==> config.mk <==
export PLATFORM = asap7
export DESIGN_NAME = deal_control_fsm
export DESIGN_NICKNAME = d
export VERILOG_FILES = /design/src/rtl/deal_control_fsm.sv
export SDC_FILE = /design/constraint.sdc
export NUM_CORES = 1
export LEC_CHECK = 0
export ABC_AREA = 1
export BUFFER_PORTS_ARGS = -buffer_cell BUFx2_ASAP7_75t_R
export CORE_MARGIN = 2
export CORE_UTILIZATION = 38
export CORNER = WC
export DETAILED_ROUTE_END_ITERATION = 8
export HOLD_SLACK_MARGIN = 12.0
export PLACE_DENSITY = 0.61
export SETUP_SLACK_MARGIN = 40.0
export SLEW_MARGIN = 15
export SYNTH_ARGS = -nofsm -noshare
export SYNTH_HDL_FRONTEND = slang
export SYNTH_SLANG_ARGS = --single-unit
export TNS_END_PERCENT = 50
==> constraint.sdc <==
# times in ps, capacitances in fF
create_clock -name slow_clock -period 320 [get_ports slow_clock]
set_input_delay 64 -clock slow_clock [delete_from_list [all_inputs] [get_ports slow_clock]]
set_output_delay 64 -clock slow_clock [all_outputs]
set_load 2 [all_outputs]
==> src/rtl/deal_control_fsm.sv <==
// Baccarat deal controller.
// Sequences the six card-load strobes for the datapath, applies the player
// and banker third-card rules from the returned scores, and lights the
// winner once the hand is complete. All outputs are Moore decodes of the
// current state, forced low while resetb is asserted.
module deal_control_fsm (
  input  logic       slow_clock,
  input  logic       resetb,
  input  logic [3:0] pscore,
  input  logic [3:0] dscore,
  input  logic [3:0] pcard3,
  output logic       load_pcard1,
  output logic       load_pcard2,
  output logic       load_pcard3,
  output logic       load_dcard1,
  output logic       load_dcard2,
  output logic       load_dcard3,
  output logic       player_win_light,
  output logic       dealer_win_light
);

  typedef enum logic [3:0] {
    S_P1     = 4'd0,
    S_D1     = 4'd1,
    S_P2     = 4'd2,
    S_D2     = 4'd3,
    S_EVAL   = 4'd4,
    S_P3     = 4'd5,
    S_P3EVAL = 4'd6,
    S_D3     = 4'd7,
    S_DONE   = 4'd8
  } state_t;

  state_t state_q;
  state_t state_d;

  // Face cards and tens count zero; 0 means no card dealt and also counts zero.
  function automatic logic [3:0] card_value(input logic [3:0] rank);
    if ((rank >= 4'd1) && (rank <= 4'd9)) begin
      return rank;
    end else begin
      return 4'd0;
    end
  endfunction

  // Banker third-card decision once the player has drawn a third card.
  function automatic logic banker_draws(input logic [3:0] bscore,
                                        input logic [3:0] v);
    logic draw;
    case (bscore)
      4'd0, 4'd1, 4'd2: draw = 1'b1;
      4'd3:             draw = (v != 4'd8);
      4'd4:             draw = (v >= 4'd2) && (v <= 4'd7);
      4'd5:             draw = (v >= 4'd4) && (v <= 4'd7);
      4'd6:             draw = (v >= 4'd6) && (v <= 4'd7);
      default:          draw = 1'b0;
    endcase
    return draw;
  endfunction

  // Next-state logic: fixed deal order, then the drawing rules.
  always_comb begin
    state_d = state_q;
    case (state_q)
      S_P1: state_d = S_D1;
      S_D1: state_d = S_P2;
      S_P2: state_d = S_D2;
      S_D2: state_d = S_EVAL;
      S_EVAL: begin
        if ((pscore >= 4'd8) || (dscore >= 4'd8)) begin
          state_d = S_DONE;
        end else if (pscore <= 4'd5) begin
          state_d = S_P3;
        end else if (dscore <= 4'd5) begin
          state_d = S_D3;
        end else begin
          state_d = S_DONE;
        end
      end
      S_P3: state_d = S_P3EVAL;
      S_P3EVAL: begin
        if (banker_draws(dscore, card_value(pcard3))) begin
          state_d = S_D3;
        end else begin
          state_d = S_DONE;
        end
      end
      S_D3:   state_d = S_DONE;
      S_DONE: state_d = S_DONE;
      default: state_d = S_P1;
    endcase
  end

  // State register; reset returns the deal to the first player card.
  always_ff @(posedge slow_clock or negedge resetb) begin
    if (!resetb) begin
      state_q <= S_P1;
    end else begin
      state_q <= state_d;
    end
  end

  // Output decode; gated by resetb so every output is low during reset.
  always_comb begin
    load_pcard1      = 1'b0;
    load_pcard2      = 1'b0;
    load_pcard3      = 1'b0;
    load_dcard1      = 1'b0;
    load_dcard2      = 1'b0;
    load_dcard3      = 1'b0;
    player_win_light = 1'b0;
    dealer_win_light = 1'b0;
    if (resetb) begin
      case (state_q)
        S_P1: load_pcard1 = 1'b1;
        S_D1: load_dcard1 = 1'b1;
        S_P2: load_pcard2 = 1'b1;
        S_D2: load_dcard2 = 1'b1;
        S_P3: load_pcard3 = 1'b1;
        S_D3: load_dcard3 = 1'b1;
        S_DONE: begin
          player_win_light = (pscore >= dscore);
          dealer_win_light = (dscore >= pscore);
        end
        default: begin
          load_pcard1 = 1'b0;
        end
      endcase
    end else begin
      load_pcard1 = 1'b0;
    end
  end

endmodule

== Word level (Yosys, flattened, before mapping) ==
Cells that the tools add are included.

* $add $sub $neg: 0
* Bitwise logic cells: 0
* Eq/ne operators: 15
* Order comparisons: 12
* Reduce and logical (&&, ||, !) cells: 9
* Multiply operators: 0
* Shift-type cells: 0
* Div/mod/pow operators: 0
* Muxes and demuxes: 25

{| class="wikitable"
|+ Operator list
! kind !! number
|-
| $pmux 4 s8 || 1
|-
| $eq 4x3->1 const B || 7
|-
| $mux 4 || 6
|-
| $mux 1 || 17
|-
| $eq 4x2->1 const B || 4
|-
| $le 4x3->1 const B || 3
|-
| $eq 4x1->1 const B || 2
|-
| $ge 4x3->1 const B || 2
|-
| $ge 4x4->1 || 2
|-
| $ge 4x4->1 const B || 2
|-
| $logic_not 4->1 || 2
|-
| $pmux 1 s5 || 1
|-
| $eq 4x4->1 const B || 1
|-
| $ge 4x1->1 const B || 1
|-
| $ge 4x2->1 const B || 1
|-
| $le 4x4->1 const B || 1
|-
| $logic_and 1x1->1 || 4
|-
| $ne 4x4->1 const B || 1
|-
| $reduce_or 3->1 || 1
|-
| $reduce_or 2->1 || 1
|-
| $logic_or 1x1->1 || 1
|}

* Memories kept: 0
* Memory bits (writable): 0
* Input bits: 14
* Memory bits (read-only): 0
* Word-level logic and storage cells: 62
* Output and inout bits: 8
* Latch bits: 0
* Register bits after elaboration: 4

== Longest topological paths before layout ==
Gate-level depths: netlist (run 1).

* Depth after elaboration: 10
* Mapped depth: 7
* Depth with buffers taken out: 7

== Worst setup path before layout (run 1) ==
Ideal clock, no wire load.

* Path kind: reg2out
* From: register state_q[0]
* To: output port dealer_win_light
* Arrival: 247.4 ps
* Stages on the path, launching flop included: 4
* Required time: 256.0 ps
* Slack: 8.6 ps
* Buffers on the path: 0
* Cells stage by stage: DFFASRHQNx1 -> AND2x2 -> AND3x1 -> AND3x2

* Cells in the longest elaborated chain, start to end: 3

{| class="wikitable"
|+ Ends and longest elaborated chain
! item !! RTL line !! text
|-
| start: declaration || 34 || <nowiki>state_t state_q;</nowiki>
|-
| start signal: assignment || 99 || <nowiki>state_q <= state_d;</nowiki>
|-
| $eq 4x4->1 || 114 || <nowiki>case (state_q)</nowiki>
|-
| $mux 1 || 114 ||
|-
| $mux 1 || 113 || <nowiki>if (resetb) begin</nowiki>
|-
| end: declaration || 19 || <nowiki>output logic dealer_win_light</nowiki>
|}

No other way between the ends.

== Final worst setup path (run 1) ==
* From: register state_q[0]
* To: output port player_win_light

* Cells in the longest elaborated chain, start to end: 3

{| class="wikitable"
|+ Ends and longest elaborated chain
! item !! RTL line !! text
|-
| $eq 4x4->1 || 114 ||
|-
| $mux 1 || 114 ||
|-
| $mux 1 || 113 ||
|-
| end: declaration || 18 || <nowiki>output logic player_win_light,</nowiki>
|}

No other way between the ends.

==> summary.txt, run 1 <==
Run status
  – Status: finished with violations
  – Failing checks: negative setup slack

Layout
  – Layout Nets: 143
  – Number of antenna diodes: 0
  – Register area: 1.516 um^2
  – Fillcell total: 135
  – Layout Cells excl Fill: 159
  – Share of cells above drive strength 1: 0.5669
  – Max reg flops: 4
  – Top flop regs: state_q: 4 flops
  – Multi-input gate area: 5.919 um^2
  – Biggest register: state_q
  – Layout area overhead: 64.67%

Synthesis
  – Synth area leader: DFFASRHQNx1
  – List of most frequent post-synthesis cells: 10 x INVx1, 9 x AND3x1, 7 x NAND2x1, 7 x NOR2x1, 6 x AND2x2
  – Async SR Flop Fraction: 1.000
  – Area of the mapped netlist: 8.004 um^2
  – Synth cell types: 22
  – Synth top area share: 0.1894
  – Simple-Gate Fraction of Synth Area: 0.4499
  – Sequential share of the synthesized area: 0.1894
  – Compound-Gate Fraction of Synth Area: 0.2186
  – Xor/xnor share of the synthesized area: 0.02004
  – Post-Syn Instances: 77
  – Count leader, synth: INVx1
  – Largest family of logic cells by synthesized area: simple AND/OR/NAND/NOR gates
  – Synth Register Bits: 4
  – Post-synthesis adder-cell area fraction: 0.01639
  – Mean Syn Cell Area: 0.1039 um^2
  – Area contributors post-synth: DFFASRHQNx1 19%, AND3x1 9.8%, NAND2x1 7.7%
  – Ys flop type: DFFASRHQNx1
  – Warnings from Yosys: 1

Setup path
  – Cell Chain, Critical Path: AND2x2 -> AND3x4 -> NAND2x2 -> AOI21x1 -> BUFx3
  – WP data required: 256 ps
  – Slowest cell on crit path: DFFASRHQNx1
  – CP startpoint kind: flip-flop
  – Crit path kind: reg2out
  – Crit path DAT: 311 ps
  – Crit-path max cell delay: 109 ps
  – CP endpoint kind: output pin
  – Crit path max fanout: 4

Floorplan
  – Core ar.: 19.60 um^2
  – Die Area: 73.77 um^2
  – Die Wd: 8.589 um
  – Starting Density: 0.4085
  – Top Ports: 22
  – Die height: 8.589 um
  – FP Rows: 16

Power
  – Flop pwr share: 0.189
  – Switching part of the total: 0.4029
  – Clock Power Share: 0.090
  – Switching power total: 0.05224 mW
  – Comb power frac: 0.721
  – Cell Int Power: 0.07726 mW
  – Pwr dens: 9838 nW/um^2
  – Peak VDD IR: 5.124 mV
  – P_leak: 167.0 nW

Detailed routing
  – Drt drc: 0
  – Final wirelength: 196 um
  – Total number of vias: 761
  – Pre-antenna DRT Iters: 2
  – Post-route ant nets: 0
  – DR iter-0 viols: 13
  – DR WL/cell: 1.233 um
  – Vias per std cell: 4.786

Timing
  – RSZ-0062 raised after global routing: yes
  – Worst Clk Skew: 1.835 ps
  – Min Clock Period, post-route: 375.0 ps
  – Setup-failing EPs final: 9
  – Final hold vios: 0
  – Final Slew Violations: 0
  – Tightest Pin Transition: 72.65 ps
  – Setup tns final: -352.4 ps
  – Max_slew headroom: 0.7730
  – Highest clock rate: 2.667 GHz
  – Fin crit share: 1.172
  – PnR worst setup slack: -54.96 ps

Place
  – Routability cong.: 0.5102
  – Port bufs: 21
  – Inst Count DP: 149
  – Post-DP HPWL: 172.5 um

Clock network
  – Cts bufs inserted: 3
  – Worst-Skew Late Latency: 50 ps
  – Clock transition at path regs: 14 ps
  – Clock tree buffer depth: 2
  – Clk sinks: 4
  – H-tree Lvls: 1
  – CTS tree: built
  – Root Buffer: BUFx2

Run
  – Max-cap viol count: 0

Global route
  – Vias in the first global route: 765
  – Largest net degree at the start of global routing: 7
  – All-Layer GR Usage: 0.03243
  – Global route total overflow: 0
  – First-pass GRT wire length: 323 um

Min path
  – Hold Crit Class: in2async
==> stage by stage <==
stage | cell area [um^2] | hold slack [ps] | power (mW) | util | setup slack, ps
finish | 13.18 | 51.29 | 0.1297 | 0.6726 | -54.96
global placement | 12.04 | 102.4 | 0.1028 | 0.6146 | -18.54
floorplan | 8.311 | 35.75 | 0.07757 | - | 16.62
global route | 13.18 | 53.86 | 0.1355 | 0.6726 | -66.39
detailed placement | 12.04 | 102.9 | 0.1031 | 0.6146 | -19.94
CTS | 12.82 | 51.28 | 0.1233 | 0.6540 | -56.44
==> cell families (layout without fill, tap and decap cells) <==
group | after synthesis | count (layout)
compound gates | 15 | 15
other cells | 1 | 4
flops | 4 | 4
buf+inv | 16 | 63
simple gates | 39 | 39
fa+ha+maj | 1 | 1
xor+xnor | 1 | 1
==> critical path, delay by kind of cell, from the launching register on <==
family,cells,cell delay (ps)
buffers and inverters,1,32
and+or+nand+nor,3,105
DFF,1,109
AOI/OAI and AO/OA,1,15
==> final timing paths <==
path,startpoint,end,slack [ps],depth (start not counted)
max,state_q[0]$_DFF_PN0_,player_win_light,-55,5
min,resetb,state_q[1]$_DFF_PN0_,51,2
max in group asynchronous,resetb,state_q[0]$_DFF_PN0_,249,2
min reg2reg,state_q[2]$_DFF_PN0_,state_q[2]$_DFF_PN0_,159,4
min in group slow_clock,dscore[3],state_q[1]$_DFF_PN0_,93,5
max reg2reg,state_q[0]$_DFF_PN0_,state_q[3]$_DFF_PN0_,-0.7,6
==> final cells by class <==
type,count,share of cell area
well taps,32,0.07080
multi-input cells,56,0.4491
flip-flops and latches,4,0.1150
repair buffers,44,0.2732
inverters,16,0.06195
tie cells,4,0.01327
clock buffers,3,0.01659
==> what timing repair did <==
item / in CTS / in global routing
setup buffers: 3 / 4
hold buffers: 0 / 0
resized for setup: 11 / 1
pin swaps: 2 / 3
endpoints found under the setup margin: 12 / 12
==> layout by cell type (no fill, tap or decap), drive strengths merged, types with 2 or more instances in the layout <==
master     count
OR2            3
OAI21          4
NAND2          7
DFFASRHQN      4
OR3            2
NOR2           7
AO21           2
TIEHI          4
OA21           2
BUF           47
AND3          12
AOI21          5
AND2           6
INV           16
==> power by group through the flow <==
| stage | logic [mW] | registers, mW | clock network [mW] |
|---|---|---|---|
| 2_1_floorplan | 0.0524 | 0.0251 | 0 |
| 3_3_place_gp | 0.0780 | 0.0248 | 0 |
| 3_5_place_dp | 0.0784 | 0.0247 | 0 |
| 4_1_cts | 0.0872 | 0.0245 | 0.0115 |
| 5_1_grt | 0.0985 | 0.0248 | 0.0122 |
| 6_report | 0.0935 | 0.0245 | 0.0117 |
==> metal layers <==
metal	global-route usage	vias up	routed length, um	part of all wire
M4	0.01513	15	13	0.066
M7	0	-	0	0
M2	0.06887	368	75	0.38
M1	-	344	-	-
M5	0.01258	0	8	0.041
M3	0.06098	34	98	0.50
M6	0	0	0	0
(Power assumes the default switching activity.)
==> run 2, diff against run 1 <==
--- a/config.mk
+++ b/config.mk
@@ -9,9 +9,9 @@
 export BUFFER_PORTS_ARGS = -buffer_cell BUFx2_ASAP7_75t_R
 export CORE_MARGIN = 2
-export CORE_UTILIZATION = 38
+export CORE_UTILIZATION = 45
 export CORNER = WC
 export DETAILED_ROUTE_END_ITERATION = 8
 export HOLD_SLACK_MARGIN = 12.0
-export PLACE_DENSITY = 0.61
+export PLACE_DENSITY_LB_ADDON = 0.25
 export SETUP_SLACK_MARGIN = 40.0
 export SLEW_MARGIN = 15
--- a/constraint.sdc
+++ b/constraint.sdc
@@ -3,3 +3,3 @@
 set_input_delay 64 -clock slow_clock [delete_from_list [all_inputs] [get_ports slow_clock]]
 set_output_delay 64 -clock slow_clock [all_outputs]
-set_load 2 [all_outputs]
+set_load 10 [all_outputs]
==> run 2 against run 1 <==
Against the previous run:
- the run still ends with negative setup slack unresolved
- setup slack lost 12 ps
- routed wire length rose by 1.5%
- flip-flop and latch count is the same
- design area is 3.9% higher
- total power increased by 14%
- first-iteration DRC count fell by 92%
- cell count is 2.5% lower
- global-route usage grew 0.52 points
- register-to-register slack got worse by 17 ps
- via count rose by 4.9%
- hold slack worse by 13 ps
==> summary.txt, run 2 (synthesized netlist as in run 1, its figures left out) <==
Run status
  – Status: finished with violations
  – Failing checks: negative setup slack

Timing
  – Tightest Pin Transition: 82.65 ps (+9.996 ps)
  – RSZ-0062 raised after global routing: yes
  – Final hold vios: 0 (unchanged)
  – Setup-failing EPs final: 12 (+3)
  – Fin crit share: 1.209 (+0.03708)
  – PnR worst setup slack: -66.83 ps (-11.87 ps)
  – Highest clock rate: 2.585 GHz (-3.1%)
  – Worst Clk Skew: 1.852 ps (+0.01710 ps)
  – Final Slew Violations: 0 (unchanged)
  – Min Clock Period, post-route: 386.8 ps (+11.87 ps)
  – Setup tns final: -480.6 ps (-128.2 ps)
  – Max_slew headroom: 0.7417 (-0.03124)

Clock network
  – Worst-Skew Late Latency: 49 ps (about the same)
  – H-tree Lvls: 1 (unchanged)
  – Clock transition at path regs: 14 ps (about the same)
  – Cts bufs inserted: 3 (unchanged)
  – Clk sinks: 4 (unchanged)
  – Clock tree buffer depth: 2 (unchanged)
  – Root Buffer: BUFx2
  – CTS tree: built

Detailed routing
  – Drt drc: 0 (unchanged)
  – Total number of vias: 798 (+4.9%)
  – Vias per std cell: 5.148 (+7.6%)
  – M3 routed WL: 89 um (-9.2%)
  – DR iter-0 viols: 1 (-12)
  – Post-route ant nets: 0 (unchanged)
  – Pre-antenna DRT Iters: 2 (unchanged)
  – Final wirelength: 199 um (+1.5%)
  – M4 routed WL: 11 um (-15%)
  – Wl on M2: 78 um (+4.0%)
  – DR WL/cell: 1.284 um (+4.2%)

Setup path
  – Crit path max fanout: 4 (unchanged)
  – Crit path kind: reg2out
  – Crit path DAT: 323 ps (+12 ps)
  – R2r endpoint: state_q[3]$_DFF_PN0_
  – Reg-to-reg slack, setup: -18 ps (-17 ps)
  – Worst R2R Start: state_q[2]$_DFF_PN0_
  – CP startpoint kind: flip-flop
  – CP endpoint kind: output pin
  – WP data required: 256 ps (about the same)
  – FF-to-FF path depth: 7 (+1)

Layout
  – Layout Nets: 141 (-1.4%)
  – Commonest non-fill, non-tap cell in the layout: BUFx2
  – Most frequent cells in the layout: 31 x BUFx2, 9 x INVx1, 7 x NOR2x1, 7 x BUFx6f
  – Biggest register: state_q
  – Share of cells above drive strength 1: 0.5760 (+0.009071)
  – Number of antenna diodes: 0 (unchanged)
  – Fillcell total: 94 (-30%)
  – Top flop regs: state_q: 4 flops
  – Layout area overhead: 71.05%
  – Max reg flops: 4 (unchanged)

Place
  – Place WS: -48.05 ps (-28.11 ps)
  – Post-DP HPWL: 170.6 um (-1.1%)
  – Port bufs: 21 (unchanged)
  – Routability cong.: 0.5206 (+2.0%)

Power
  – Peak VDD IR: 6.595 mV (+29%)
  – Total power: 0.1476 mW (+14%)
  – Pwr dens: 10,780 nW/um^2 (+9.6%)
  – P_leak: 204.0 nW (+22%)

Floorplan
  – Top Ports: 22 (unchanged)
  – Starting Density: 0.4753 (+0.06685)
  – Core ar.: 16.84 um^2 (-14%)
  – Die height: 8.217 um (-4.3%)
  – FP Rows: 15 (-1)
  – Die Area: 67.52 um^2 (-8.5%)
  – Die Wd: 8.217 um (-4.3%)

Global route
  – First-pass GRT wire length: 339 um (+5.0%)
  – Vias in the first global route: 787 (+2.9%)
  – All-Layer GR Usage: 0.03764 (+0.005208)
  – Largest net degree at the start of global routing: 6 (-1)
  – Global route total overflow: 0 (unchanged)

Run
  – Max-cap viol count: 0 (unchanged)

Min path
  – Hold Crit Class: in2async
==> run 2: changes by cell type in the layout (fill, tap and decap cells not counted), sizes merged <==
cell	delta
BUF	-2
==> run 2: where the power goes <==
part | total, mW | switching [mW] | internal [mW]
clock | 0.0114 | 0.00411 | 0.00732
combinational | 0.112 | 0.0560 | 0.0553
sequential | 0.0247 | 0.00596 | 0.0187
==> run 2: how the worst max path moves through the flow <==
stage                        to  depth (start not counted)  slack [ps]            startpoint
6_report       player_win_light                          5         -67  state_q[0]$_DFF_PN0_
5_1_grt        player_win_light                          5         -75  state_q[0]$_DFF_PN0_
4_1_cts        dealer_win_light                          4         -63  state_q[0]$_DFF_PN0_
3_5_place_dp   dealer_win_light                          7         -48             dscore[2]
3_3_place_gp   dealer_win_light                          7         -46             dscore[2]
2_1_floorplan  player_win_light                          4         -22  state_q[0]$_DFF_PN0_
==> run 2: layout make-up <==
cell class                      count  area [um^2]  area share
Inverter                           16       0.8165     0.05964
Multi-Input combinational cell     56        6.065      0.4430
Sequential cell                     4        1.516      0.1108
Clock buffer                        3       0.2187     0.01597
Timing Repair Buffer               42        4.024      0.2939
Tap cell                           30       0.8748     0.06390
Tie cell                            4       0.1750     0.01278
==> run 2: per-stage QoR <==
stage / util / hold slack, ps / instance area [um^2] / instances
final: 0.8130 / 38.06 / 13.69 / 155
after global routing: 0.8130 / 37.20 / 13.69 / 155
after CTS: 0.8052 / 38.24 / 13.56 / 154
after detailed placement: 0.7273 / 89.46 / 12.25 / 149
after global placement: 0.7273 / 89.79 / 12.25 / 149
after floorplan: - / 35.75 / 8.500 / 80
==> run 2: per-layer routing <==
metal  vias up  global-route usage  share of wire
M1         340                   -              -
M3          34             0.07018           0.45
M6           0                   0              0
M4          14             0.01391          0.055
M5           0             0.02511          0.090
M2         410             0.07567           0.39
M7           -                   0              0
==> run 2: worst max-delay path, cell delays in order, from the launching register on <==
cell and delay (ps):
DFFASRHQNx1 111, AND2x2 50, AND3x4 40, NAND2x2 17
AOI21x1 16, BUFx6f 37
==> run 2: what timing repair did <==
action                     4_1_cts  5_1_grt
hold buffers                     0        0
pin swaps                        9        3
cloned                           0        0
setup buffers                    2        1
gates resized for setup         32        1
setup endpoints to repair       12       12
==> run 3, diff against run 2 <==
- ABC_AREA: 1 -> default
==> run 3 against run 2 <==
Against the previous run:
- the flow still finishes with violations (negative setup slack)
- total power grew 13%
- cell count shrank 2.6%
- routed wire length grew 4.0%
- critical endpoint is now dealer_win_light
==> summary.txt, run 3 <==
Setup path
  – WP data required: 256 ps (about the same)
  – Crit path max fanout: 2 (-2)
  – Crit path buffers/inverters: 2 (+1)
  – Crit path DAT: 311 ps (-11 ps)
  – Crit-path leading delay family: flip-flops
  – Slowest cell on crit path: DFFASRHQNx1
  – Crit-path max cell delay: 111 ps (about the same)
  – Cell Chain, Critical Path: INVx4 -> AND5x2 -> OA211x2 -> BUFx6f
  – CP startpoint kind: flip-flop
  – Crit path kind: reg2out
  – CP endpoint kind: output pin

Power
  – Total power: 0.1662 mW (+13%)
  – Clock Power Share: 0.069 (-0.008)
  – Switching power total: 0.07589 mW (+15%)
  – Comb power frac: 0.774 (+0.019)
  – Switching part of the total: 0.4567 (+0.009232)
  – Peak VDD IR: 5.513 mV (-16%)
  – Flop pwr share: 0.156 (-0.011)
  – Cell Int Power: 0.09011 mW (+11%)
  – Pwr dens: 11,630 nW/um^2 (+7.9%)
  – P_leak: 189.2 nW (-7.3%)

Synthesis
  – Synth cell types: 26 (+18%)
  – Mean Syn Cell Area: 0.1144 um^2 (+10%)
  – Count leader, synth: INVx1
  – Ys flop type: DFFASRHQNx1
  – Synth area leader: DFFASRHQNx1
  – Area contributors post-synth: DFFASRHQNx1 18%, BUFx6f 7.0%, AND5x1 7.0%
  – Sequential share of the synthesized area: 0.1815 (-0.007934)
  – List of most frequent post-synthesis cells: 12 x INVx1, 5 x AND5x1, 5 x NOR2x1
  – Synth Register Bits: 4 (unchanged)
  – Synth top area share: 0.1815 (-0.007934)
  – Area of the mapped netlist: 8.354 um^2 (+4.4%)
  – Async SR Flop Fraction: 1.000 (unchanged)
  – Post-Syn Instances: 73 (-5.2%)
  – Warnings from Yosys: 1 (unchanged)

Floorplan
  – Top Ports: 22 (unchanged)
  – FP Rows: 15 (unchanged)
  – Die Wd: 8.308 um (+1.1%)
  – Starting Density: 0.4897 (+0.01442)
  – Core ar.: 17.06 um^2 (+1.3%)
  – Die height: 8.308 um (+1.1%)
  – Die Area: 69.02 um^2 (+2.2%)

Timing
  – Setup-failing EPs final: 11 (-1)
  – Highest clock rate: 2.663 GHz (+3.0%)
  – Worst Clk Skew: 2.222 ps (+0.3694 ps)
  – Final hold vios: 0 (unchanged)
  – Fin crit share: 1.173 (-0.03556)
  – PnR worst setup slack: -55.45 ps (+11.38 ps)
  – Max_slew headroom: 0.7789 (+0.03718)
  – Final Slew Violations: 0 (unchanged)
  – Min Clock Period, post-route: 375.5 ps (-11.38 ps)
  – Tightest Pin Transition: 70.75 ps (-11.90 ps)
  – RSZ-0062 raised after global routing: yes

Global route
  – All-Layer GR Usage: 0.03858 (+0.0009332)
  – First-pass GRT wire length: 359 um (+5.9%)
  – Largest net degree at the start of global routing: 11 (+5)
  – Global route total overflow: 0 (unchanged)
  – Vias in the first global route: 889 (+13%)

Layout
  – Commonest non-fill, non-tap cell in the layout: BUFx2
  – Layout area overhead: 71.04% (about the same)
  – Register area: 1.516 um^2 (unchanged)
  – Max reg flops: 4 (unchanged)
  – Multi-input gate area: 6.459 um^2 (+6.5%)
  – Share of cells above drive strength 1: 0.6612 (+0.08516)
  – Number of antenna diodes: 0 (unchanged)
  – Most frequent cells in the layout: 33 x BUFx2, 12 x BUFx6f, 9 x INVx1
  – Fillcell total: 87 (-7.4%)
  – Biggest register: state_q
  – Layout Cells excl Fill: 151 (-2.6%)
  – Layout Nets: 137 (-2.8%)
  – Cell area after layout: 14.29 um^2 (+4.4%)
  – Layout Utilization: 0.8376 (+0.02462)
  – Top flop regs: state_q: 4 flops

Place
  – Port bufs: 21 (unchanged)
  – Post-DP HPWL: 177.4 um (+4.0%)
  – Routability cong.: 0.5111 (-1.8%)
  – Inst Count DP: 145 (-2.7%)
  – Post-Place Cell Area: 13.02 um^2 (+6.3%)

Run status
  – Status: finished with violations
  – Failing checks: negative setup slack

Clock network
  – Clock transition at path regs: 14 ps (about the same)
  – CTS tree: built
  – Clock tree buffer depth: 2 (unchanged)
  – Root Buffer: BUFx2
  – Cts bufs inserted: 3 (unchanged)
  – # hold bufs at CTS: 0 (unchanged)
  – Worst-Skew Late Latency: 49 ps (about the same)
  – H-tree Lvls: 1 (unchanged)
  – Clk sinks: 4 (unchanged)

Detailed routing
  – Pre-antenna DRT Iters: 3 (+1)
  – Total number of vias: 842 (+5.5%)
  – Drt drc: 0 (unchanged)
  – Vias per std cell: 5.576 (+8.3%)
  – Final wirelength: 207 um (+4.0%)
  – Post-route ant nets: 0 (unchanged)
  – DR iter-0 viols: 29 (+28)
  – DR WL/cell: 1.371 um (+6.8%)

Run
  – Max-cap viol count: 0 (unchanged)

Min path
  – Hold Crit Class: in2async
-- run 3: per-stage QoR --
stage               setup WS (ps)  TNS, ps  hold slack, ps
floorplan                  -12.90   -17.07           35.75
global placement           -63.60   -371.0           87.01
detailed placement         -65.63   -389.0           87.24
CTS                        -59.64   -459.9           34.17
global route               -65.06   -521.1           32.90
finish                     -55.45   -434.4           34.21
-- run 3: routing by layer --
metal	wire length (um)	share of wire	GRT usage
M4	23	0.11	0.02040
M3	96	0.46	0.07706
M2	75	0.36	0.07461
M5	12	0.058	0.01580
M6	0	0	0
M7	0	0	0
-- run 3: path summary, 6_finish.rpt --
| path | from | cells past startpoint | end | slack, ps |
|---|---|---|---|---|
| min reg2reg | state_q[0]$_DFF_PN0_ | 3 | state_q[0]$_DFF_PN0_ | 161 |
| max reg2reg | state_q[2]$_DFF_PN0_ | 5 | state_q[1]$_DFF_PN0_ | -24 |
| min | resetb | 2 | state_q[1]$_DFF_PN0_ | 34 |
| max | state_q[3]$_DFF_PN0_ | 4 | dealer_win_light | -55 |
| min in group slow_clock | pcard3[3] | 4 | state_q[2]$_DFF_PN0_ | 92 |
| max in group asynchronous | resetb | 2 | state_q[0]$_DFF_PN0_ | 267 |
-- run 3: worst register-to-register path, delay by kind of cell (launching register included) --
| family | cells | stage delay [ps] |
|---|---|---|
| compound gates | 1 | 21 |
| simple gates | 3 | 130 |
| buf+inv | 1 | 54 |
| flops | 1 | 108 |
-- run 3: cell type report --
class,count,share of cell area
tie,4,0.01224
timing repair buffer,47,0.3082
clock buffer,3,0.01531
sequential,4,0.1061
tap,30,0.06122
multi-input combinational,51,0.4520
inverter,12,0.04490
-- run 3: cell families (layout without fill, tap and decap cells) --
group           count (synthesis)  in the layout  share of synthesized area
other cells                     1              4                   0.005236
compound gates                 17             17                     0.2688
buf+inv                        17             62                     0.1414
simple gates                   32             32                     0.3647
flops                           4              4                     0.1815
xor+xnor                        2              2                    0.03839
-- run 3: what timing repair did --
item,4_1_cts,5_1_grt
endpoints found under the hold margin,0,0
setup buffers,1,2
setup endpoints to repair,12,12
pin swaps,5,5
resized for setup,27,5
-- run 3: power groups by stage --
stage               logic, mW  clock network (mW)  registers (mW)
floorplan              0.0911                   0          0.0231
global placement        0.108                   0          0.0260
detailed placement      0.108                   0          0.0261
CTS                     0.122              0.0115          0.0264
global route            0.133              0.0123          0.0264
finish                  0.129              0.0115          0.0260
